$ cat src/rtl/ask_envelope_demodulator_pkg.sv
// Shared widths, mid-scale constant and bit-length lookup for the ASK envelope demodulator.
package ask_envelope_demodulator_pkg;

   localparam int SAMPLE_W  = 12;
   localparam int MAG_W     = 11;
   localparam int MID_SCALE = 2048;
   localparam int LEN_W     = 24;

   // Same bit_rate_sel encoding as the PRBS generator feeding the modulator.
   function automatic logic [LEN_W-1:0] bit_len_lookup(input logic [1:0] sel,
                                                        input int unsigned len0,
                                                        input int unsigned len1,
                                                        input int unsigned len2,
                                                        input int unsigned len3);
      case (sel)
         2'd0:    return LEN_W'(len0);
         2'd1:    return LEN_W'(len1);
         2'd2:    return LEN_W'(len2);
         default: return LEN_W'(len3);
      endcase
   endfunction

endpackage

$ cat src/rtl/ask_peak_window.sv
// Rectifies offset-binary ASK samples and reports the peak magnitude of each window.
module ask_peak_window
   import ask_envelope_demodulator_pkg::*;
#(
   parameter int WIN_LEN = 256
) (
   input  logic                clk,
   input  logic                reset,
   input  logic [SAMPLE_W-1:0] sample_in,
   input  logic                sample_valid,
   output logic [MAG_W-1:0]    envelope,
   output logic                env_valid
);

   localparam int CNT_W = $clog2(WIN_LEN);
   localparam logic [SAMPLE_W:0] MAG_MAX = (SAMPLE_W+1)'((1 << MAG_W) - 1);

   // Offset removal is done signed; the single 2048 result (sample 0) clips to 2047.
   function automatic logic [MAG_W-1:0] rectify_sat(input logic [SAMPLE_W-1:0] s);
      logic signed [SAMPLE_W:0] diff;
      logic        [SAMPLE_W:0] abs_v;
      diff  = $signed({1'b0, s}) - $signed((SAMPLE_W+1)'(MID_SCALE));
      abs_v = (diff < 0) ? (SAMPLE_W+1)'(-diff) : (SAMPLE_W+1)'(diff);
      return (abs_v > MAG_MAX) ? MAG_MAX[MAG_W-1:0] : abs_v[MAG_W-1:0];
   endfunction

   logic [MAG_W-1:0] mag_p0;
   logic [MAG_W-1:0] peak_max_p0;
   logic [MAG_W-1:0] peak;
   logic [CNT_W-1:0] win_cnt;

   always_comb begin
      mag_p0      = rectify_sat(sample_in);
      peak_max_p0 = (mag_p0 > peak) ? mag_p0 : peak;
   end

   // p0 -> p1: peak hold and window close
   always_ff @(posedge clk or posedge reset) begin
      if (reset) begin
         peak      <= '0;
         win_cnt   <= '0;
         envelope  <= '0;
         env_valid <= 1'b0;
      end else begin
         env_valid <= 1'b0;
         if (sample_valid) begin
            if (win_cnt == CNT_W'(WIN_LEN - 1)) begin
               envelope  <= peak_max_p0;
               env_valid <= 1'b1;
               peak      <= '0;
               win_cnt   <= '0;
            end else begin
               peak      <= peak_max_p0;
               win_cnt   <= win_cnt + 1'b1;
            end
         end
      end
   end

endmodule

$ cat src/rtl/ask_envelope_demodulator.sv
// ASK receive path: envelope peak detect, hysteresis slicer, bit timing recovery and lock.
module ask_envelope_demodulator
   import ask_envelope_demodulator_pkg::*;
#(
   parameter int WIN_LEN  = 256,
   parameter int THR_HI   = 1024,
   parameter int THR_LO   = 512,
   parameter int BIT_LEN0 = 5000,
   parameter int BIT_LEN1 = 10000,
   parameter int BIT_LEN2 = 25000,
   parameter int BIT_LEN3 = 50000,
   parameter int MAX_RUN  = 32
) (
   input  logic                clk,
   input  logic                reset,
   input  logic [SAMPLE_W-1:0] sample_in,
   input  logic                sample_valid,
   input  logic [1:0]          bit_rate_sel,
   output logic [MAG_W-1:0]    envelope,
   output logic                env_valid,
   output logic                level,
   output logic                data_out,
   output logic                data_valid,
   output logic                bit_clock,
   output logic                lock
);

   localparam int RUN_W = $clog2(MAX_RUN + 1);

   logic [LEN_W-1:0] bit_len;
   logic [LEN_W-1:0] half_len;
   logic [LEN_W-1:0] phase;
   logic [LEN_W-1:0] phase_next;
   logic [RUN_W-1:0] run_cnt;
   logic             edge_pend;
   logic             strobe;

   ask_peak_window #(
      .WIN_LEN(WIN_LEN)
   ) u_peak_window (
      .clk          (clk),
      .reset        (reset),
      .sample_in    (sample_in),
      .sample_valid (sample_valid),
      .envelope     (envelope),
      .env_valid    (env_valid)
   );

   always_comb begin
      bit_len  = bit_len_lookup(bit_rate_sel, BIT_LEN0, BIT_LEN1, BIT_LEN2, BIT_LEN3);
      half_len = bit_len >> 1;
      if (edge_pend)
         phase_next = '0;
      else if (phase >= bit_len - 1'b1)
         phase_next = '0;
      else
         phase_next = phase + 1'b1;
      strobe = sample_valid && !edge_pend && (phase == half_len);
   end

   // p1 -> p2: slicer; an edge stays pending until a valid sample consumes it
   always_ff @(posedge clk or posedge reset) begin
      if (reset) begin
         level     <= 1'b0;
         edge_pend <= 1'b0;
      end else begin
         if (env_valid && (envelope >= MAG_W'(THR_HI)) && !level) begin
            level     <= 1'b1;
            edge_pend <= 1'b1;
         end else if (env_valid && (envelope < MAG_W'(THR_LO)) && level) begin
            level     <= 1'b0;
            edge_pend <= 1'b1;
         end else if (sample_valid) begin
            edge_pend <= 1'b0;
         end
      end
   end

   // p2 -> p3: phase recovery, mid-bit strobe and lock tracking
   always_ff @(posedge clk or posedge reset) begin
      if (reset) begin
         phase      <= '0;
         bit_clock  <= 1'b0;
         data_out   <= 1'b0;
         data_valid <= 1'b0;
         lock       <= 1'b0;
         run_cnt    <= '0;
      end else begin
         data_valid <= 1'b0;
         if (sample_valid) begin
            phase     <= phase_next;
            bit_clock <= (phase_next < half_len);
            if (edge_pend) begin
               lock    <= 1'b1;
               run_cnt <= '0;
            end else if (strobe) begin
               data_out   <= level;
               data_valid <= 1'b1;
               if (run_cnt < RUN_W'(MAX_RUN))
                  run_cnt <= run_cnt + 1'b1;
               if (run_cnt >= RUN_W'(MAX_RUN - 1))
                  lock <= 1'b0;
            end
         end
      end
   end

endmodule

$ cat config.mk
export PLATFORM = ihp-sg13g2
export DESIGN_NAME = ask_envelope_demodulator
export DESIGN_NICKNAME = d
export VERILOG_FILES = /design/src/rtl/ask_envelope_demodulator_pkg.sv /design/src/rtl/ask_peak_window.sv /design/src/rtl/ask_envelope_demodulator.sv
export SDC_FILE = /design/constraint.sdc
export NUM_CORES = 1
export LEC_CHECK = 0
export ABC_AREA = 1
export BUFFER_PORTS_ARGS = -buffer_cell sg13g2_buf_2
export CORE_ASPECT_RATIO = 0.8
export CORE_UTILIZATION = 33
export DETAILED_ROUTE_END_ITERATION = 16
export HOLD_SLACK_MARGIN = 0.06
export PLACE_DENSITY = 0.5
export SLEW_MARGIN = 20
export SYNTH_ARGS = -nofsm -noshare
export SYNTH_HDL_FRONTEND = slang
export SYNTH_SLANG_ARGS = --single-unit
$ cat constraint.sdc
create_clock -name clk -period 2.4 [get_ports clk]
set_input_delay 0.48 -clock clk [delete_from_list [all_inputs] [get_ports clk]]
set_output_delay 0.48 -clock clk [all_outputs]
set_load 0.01 [all_outputs]
==> results of run 1 <==
[repair_timing]
action                                 4_1_cts  5_1_grt
setup endpoints to repair                    0       19
gates resized for setup                      0        2
setup buffers                                0        3
endpoints found under the hold margin        0        0
[metrics by stage]
stage	TNS [ns]	hold WS, ns	utilization	std cells
floorplan	0	0.259	-	566
CTS	0	0.286	0.394	639
global route	0	0.307	0.395	642
global placement	0	0.273	0.357	617
finish	0	0.286	0.395	642
detailed placement	-1.24	0.280	0.357	617
[how the worst min path moves through the flow]
stage	startpoint	endpoint	slack (ns)
floorplan	u_peak_window.win_cnt[0]$_DFFE_PP0P_	u_peak_window.win_cnt[0]$_DFFE_PP0P_	0.26
global placement	run_cnt[2]$_DFFE_PP0P_	run_cnt[2]$_DFFE_PP0P_	0.27
detailed placement	u_peak_window.win_cnt[1]$_DFFE_PP0P_	u_peak_window.win_cnt[1]$_DFFE_PP0P_	0.28
CTS	u_peak_window.win_cnt[1]$_DFFE_PP0P_	u_peak_window.win_cnt[1]$_DFFE_PP0P_	0.29
global route	u_peak_window.peak[7]$_DFFE_PP0P_	u_peak_window.peak[7]$_DFFE_PP0P_	0.31
finish	u_peak_window.win_cnt[0]$_DFFE_PP0P_	u_peak_window.win_cnt[0]$_DFFE_PP0P_	0.29
[power breakdown]
group,switching (W),internal (W)
registers,0.0000892,0.00156
logic,0.000352,0.000227
clock network,0.000381,0.00100
total,0.000822,0.00279
[cells in the final DEF (no fill, tap or decap), drive strengths merged]
cell type and instances:
a221oi 3, nand2 162, a21oi 22, xor2 5
inv 81, and4 1, mux2 1, and2 1
nand3 53, xnor2 19, nand3b 2, nor2 72
a22oi 3, a21o 2, nor3 13, o21ai 36
nor2b 3, dfrbpq 59, nor4 2, nand2b 4
nand4 7, buf 91
[metal layers]
| layer | share of wire | up-vias | GRT usage |
|---|---|---|---|
| Metal1 | - | 1987 | - |
| Metal2 | 0.49 | 1564 | 0.125 |
| Metal3 | 0.50 | 39 | 0.109 |
| Metal4 | 0.0098 | 0 | 0 |
| Metal5 | 0 | - | 0 |
[sequential cells by signal, summed over array words and instances, names as in the netlist]
register / cells
u_peak_window.peak: 11
bit_clock: 1
u_peak_window.envelope: 11
run_cnt: 6
lock: 1
data_valid: 1
edge_pend: 1
level: 1
u_peak_window.env_valid: 1
u_peak_window.win_cnt: 8
phase: 16
data_out: 1
[final cells by class]
type                            count  area share
Multi-Input combinational cell    411       0.436
Clock buffer                       17      0.0897
Timing Repair Buffer               74      0.0732
Clock inverter                      5     0.00326
Inverter                           76      0.0517
Sequential cell                    59       0.346
[logic make-up (layout without fill, tap and decap cells)]
family                    after synthesis  count (layout)  share of synthesized area
muxes                                   1               1                    0.00252
and+or+nand+nor                       320             320                      0.368
xor gates and xnor gates               24              24                     0.0484
AOI/OAI and AO/OA                      66              66                     0.0879
buffers and inverters                  96             172                     0.0924
DFF                                    59              59                      0.401
==> results.cfg, run 1 <==
[clocking]
clock_tree.buffer_depth = 2
cts.reportedPaths.clkPinSlew_ns = 0.03
clk_latency_ns = 0.29
cts_made_buffers = 17
cts_tree = built
ctsHoldBuffers = 0
cts_sinks = 59
cts_root_buf = buf_8
htree_levels = 4

[grt]
grt_max_degree = 17
grt_overflow = 0
track_usage = 0.0584
antenna_found_initial = 0
grt_pass1_vias = 3837
grt_pass1_wl_mm = 22.9

[floorplanning]
tap_cells = 0
die_w_um = 200
fp.dieH_um = 167
start_util = 0.340
design.die.area_mm2 = 0.0335
core_mm2 = 0.0212
row_count = 34
ioPinCount = 34

[routing]
metal2_length_mm = 6.71
wl_metal4_um = 135
postRouteAntennaNets = 0
initialDrtViolationCount = 157
wl_per_cell_um = 21.5
wl_metal3_mm = 6.95
dr.pass1.iters = 4
vias = 3590
viasPerCell = 5.59
route.detailed.drc = 0
totalWireLength_mm = 13.8

[worst_setup_path]
critPathLaunch = sample_in[0]
critical_path_class = input pin to flip-flop
cp.depth = 25
rr_endpoint = bit_clock$_DFFE_PP0P_
path_buf_inv = 5
cpMostUsedCell = nand2_1
cpPeakStageDelay_ns = 0.16
rrSetupSlack_ns = 0.27
reg2regPathDepth = 20
worstReg2RegStart = phase[0]$_DFFE_PP0P_
cp_slowest_cell = nand4_1
worstPathArrival_ns = 2.32
cp-endpoint = u_peak_window.peak[5]$_DFFE_PP0P_
critPathLaunchType = input pin
worst_ep_required_time_ns = 2.57
cp_top_family = simple AND/OR/NAND/NOR gates
critPathMaxFanout = 8
crit_path_end_kind = flip-flop

[layout]
regArea_mm2 = 0.00289
multi_input_area_mm2 = 0.00365
diodes = 0
fillers = 1379
area_delta_synth_final_pct = 16.0
fin_area_mm2 = 0.00836
layout-drive-gt1-share = 0.156
nets = 656

[timing]
fin_crit_ns = 2.15
drv_fanout = 1
tightest_slew_ns = 0.282
finalHoldViolCount = 0
drv_slew = 0
clock_skew_ns = 0.00984
rsz0062_at_grt = no
setup_viol = 0
setup_slack_ns = 0.252
max_freq_ghz = 0.466
finalCritPeriodShare = 0.895
slew_headroom = 0.888

[yosys]
yosys_register_bits = 59
yosysWarnings = 1
yosysTopAreaCellShare = 0.401
syn_nets = 583
yosysMostFrequentCell = nand2_1
ys_seq_area_frac = 0.401
syn_area_mm2 = 0.00720
ys_top_cells_by_count = 136 x nand2_1, 70 x inv_1, 62 x nor2_1
synthTopCellsByArea = dfrbpq_1 40%, nand2_1 14%, nand3_1 6.7%
synth.avg_cell_area_um2 = 12.7
synth-main-ff-cell = dfrbpq_1
syn_inst = 566
synth_top_cell_by_area = dfrbpq_1
synthDistinctLibCells = 33

[power_and_ir_drop]
vdd_drop_max_mv = 13.0
fin_total_pwr_w = 0.00362
power_density_mw_per_mm2 = 433
p_leak_nw = 839

[min_path]
hold_path_class = flip-flop to flip-flop
whs_path_depth = 1

[place]
placedInstanceArea_mm2 = 0.00755
place_ws_ns = -0.0796
place_congestion = 0.475
port_buffers = 33
dp_hpwl_mm = 11.2

[run]
cap_violations = 0

[run_status]
status = finished with violations
failed_checks = fanout limit
Note: power is estimated with default switching activity, not from simulation.
==> inputs of run 2 (changes only) <==
- PLACE_DENSITY: 0.5 -> 0.51
- clock period: 2.4 -> 1.9 ns (I/O delays scaled with it)
==> results.cfg, run 2 (synthesis gave the netlist of run 1 again) <==
[run_status]
status = finished with violations
failed_checks = fanout limit, setup timing

[clocking]
cts_made_buffers = 17
clock_tree.buffer_depth = 2
cts_tree = built
cts_sinks = 59
cts.reportedPaths.clkPinSlew_ns = 0.03
cts_root_buf = buf_8
clk_latency_ns = 0.30
htree_levels = 4

[floorplanning]
row_count = 34
ioPinCount = 34
core_mm2 = 0.0212
start_util = 0.340
tap_cells = 0
die_w_um = 200
fp.dieH_um = 167
design.die.area_mm2 = 0.0335

[worst_setup_path]
critPathLaunchType = input pin
critical_path_class = input pin to flip-flop
worstPathArrival_ns = 2.16
worst_ep_required_time_ns = 2.07
crit_path_end_kind = flip-flop
critPathMaxFanout = 7

[grt]
grt_max_degree = 17
grt_pass1_vias = 4217
grt_pass1_wl_mm = 25.1
grt_overflow = 0
track_usage = 0.0634
antenna_found_initial = 0

[power_and_ir_drop]
power_density_mw_per_mm2 = 494
fin_total_pwr_w = 0.00470
p_leak_nw = 784
vdd_drop_max_mv = 13.5

[timing]
finalCritPeriodShare = 1.04
drv_slew = 0
setup_viol = 20
clock_skew_ns = 0.00699
finalHoldViolCount = 0
tightest_slew_ns = 0.260
slew_headroom = 0.896
setup_slack_ns = -0.0852
max_freq_ghz = 0.504
rsz0062_at_grt = yes
drv_fanout = 1
whs_ns = 0.283
fin_crit_ns = 1.99

[routing]
postRouteAntennaNets = 0
wl_metal3_mm = 7.25
highest_layer = Metal4
metal2_length_mm = 7.41
dr.pass1.iters = 4
route.detailed.drc = 0
viasPerCell = 5.34
wl_metal4_um = 211
wl_per_cell_um = 19.9
initialDrtViolationCount = 196
vias = 3984
totalWireLength_mm = 14.9

[layout]
regArea_mm2 = 0.00290
nets = 760
diodes = 0
top_regs = phase x16, u_peak_window.envelope x11, u_peak_window.peak x11
final_core_util = 0.450
multi_input_area_mm2 = 0.00375
top_register = phase
stdcell_count = 746
area_delta_synth_final_pct = 32.1
mostFrequentLayoutCells = 129 x buf_1, 127 x nand2_1, 71 x inv_1, 55 x dfrbpq_1
layout-drive-gt1-share = 0.193
fillers = 1317
layout_commonest_cell = buf_1
largest_register_ffs = 16

[place]
dp_hpwl_mm = 11.9
port_buffers = 33
placed_cells = 703
place_congestion = 0.502

[min_path]
hold_path_class = flip-flop to flip-flop

[run]
cap_violations = 0
run 2: routing by layer:
metal / up-vias / GRT usage
Metal1: 2202 / -
Metal2: 1738 / 0.143
Metal3: 44 / 0.112
Metal4: 0 / 0
Metal5: - / 0
run 2: stage by stage:
step | TNS (ns) | area, µm² | setup WS, ns
final | -0.646 | 9510 | -0.0852
after global placement | -5.87 | 8330 | -0.299
after detailed placement | -7.14 | 8330 | -0.356
after global routing | -4.61 | 9510 | -0.256
after floorplan | -0.994 | 7260 | -0.0510
after CTS | -0.0571 | 9330 | -0.0238
run 2: critical path, stage by stage:
cell      delay (ns)
buf_16          0.06
inv_8           0.02
nand4_1         0.15
nor2_2          0.10
nand2b_2        0.07
nor2_2          0.06
nand3_1         0.11
nor2_2          0.08
buf_1           0.08
buf_1           0.07
buf_1           0.06
buf_1           0.06
buf_1           0.06
buf_1           0.06
nor2_1          0.03
inv_1           0.03
a21oi_1         0.08
inv_1           0.06
a22oi_1         0.07
nand2_2         0.06
nand2_2         0.08
buf_8           0.11
nand2_2         0.03
nand3_1         0.11
nand2_1         0.05
run 2: final timing paths:
kind                                                           start                                     to  slack, ns  cells past startpoint
worst min register to register  u_peak_window.win_cnt[1]$_DFFE_PP0P_   u_peak_window.win_cnt[1]$_DFFE_PP0P_       0.28                      2
worst max register to register                  phase[0]$_DFFE_PP0P_                  bit_clock$_DFFE_PP0P_          0                     20
max in group asynchronous                                      reset                   phase[6]$_DFFE_PP0P_       1.04                      4
worst min-delay path            u_peak_window.win_cnt[1]$_DFFE_PP0P_   u_peak_window.win_cnt[1]$_DFFE_PP0P_       0.28                      2
min in group asynchronous                                      reset   u_peak_window.win_cnt[4]$_DFFE_PP0P_       0.41                      2
worst max-delay path                                    sample_in[3]  u_peak_window.envelope[3]$_DFFE_PP0P_      -0.09                     25
run 2: timing repair:
item                       CTS  global route
hold buffers                 0             0
pin swaps                    3            20
hold endpoints to repair     0             0
setup buffers               13             8
setup endpoints to repair   19            23
gates resized for setup     16            25
run 2: power breakdown:
group | internal (W) | switching, W
sequential | 0.00198 | 0.000107
clock | 0.00126 | 0.000475
combinational | 0.000378 | 0.000491
total | 0.00362 | 0.00107
run 2: area by class of cell:
type,instances,area share
flip-flops and latches,59,0.305
inverters,76,0.0500
multi-input cells,411,0.394
clock buffers,17,0.0788
clock inverters,5,0.00286
repair buffers,178,0.170
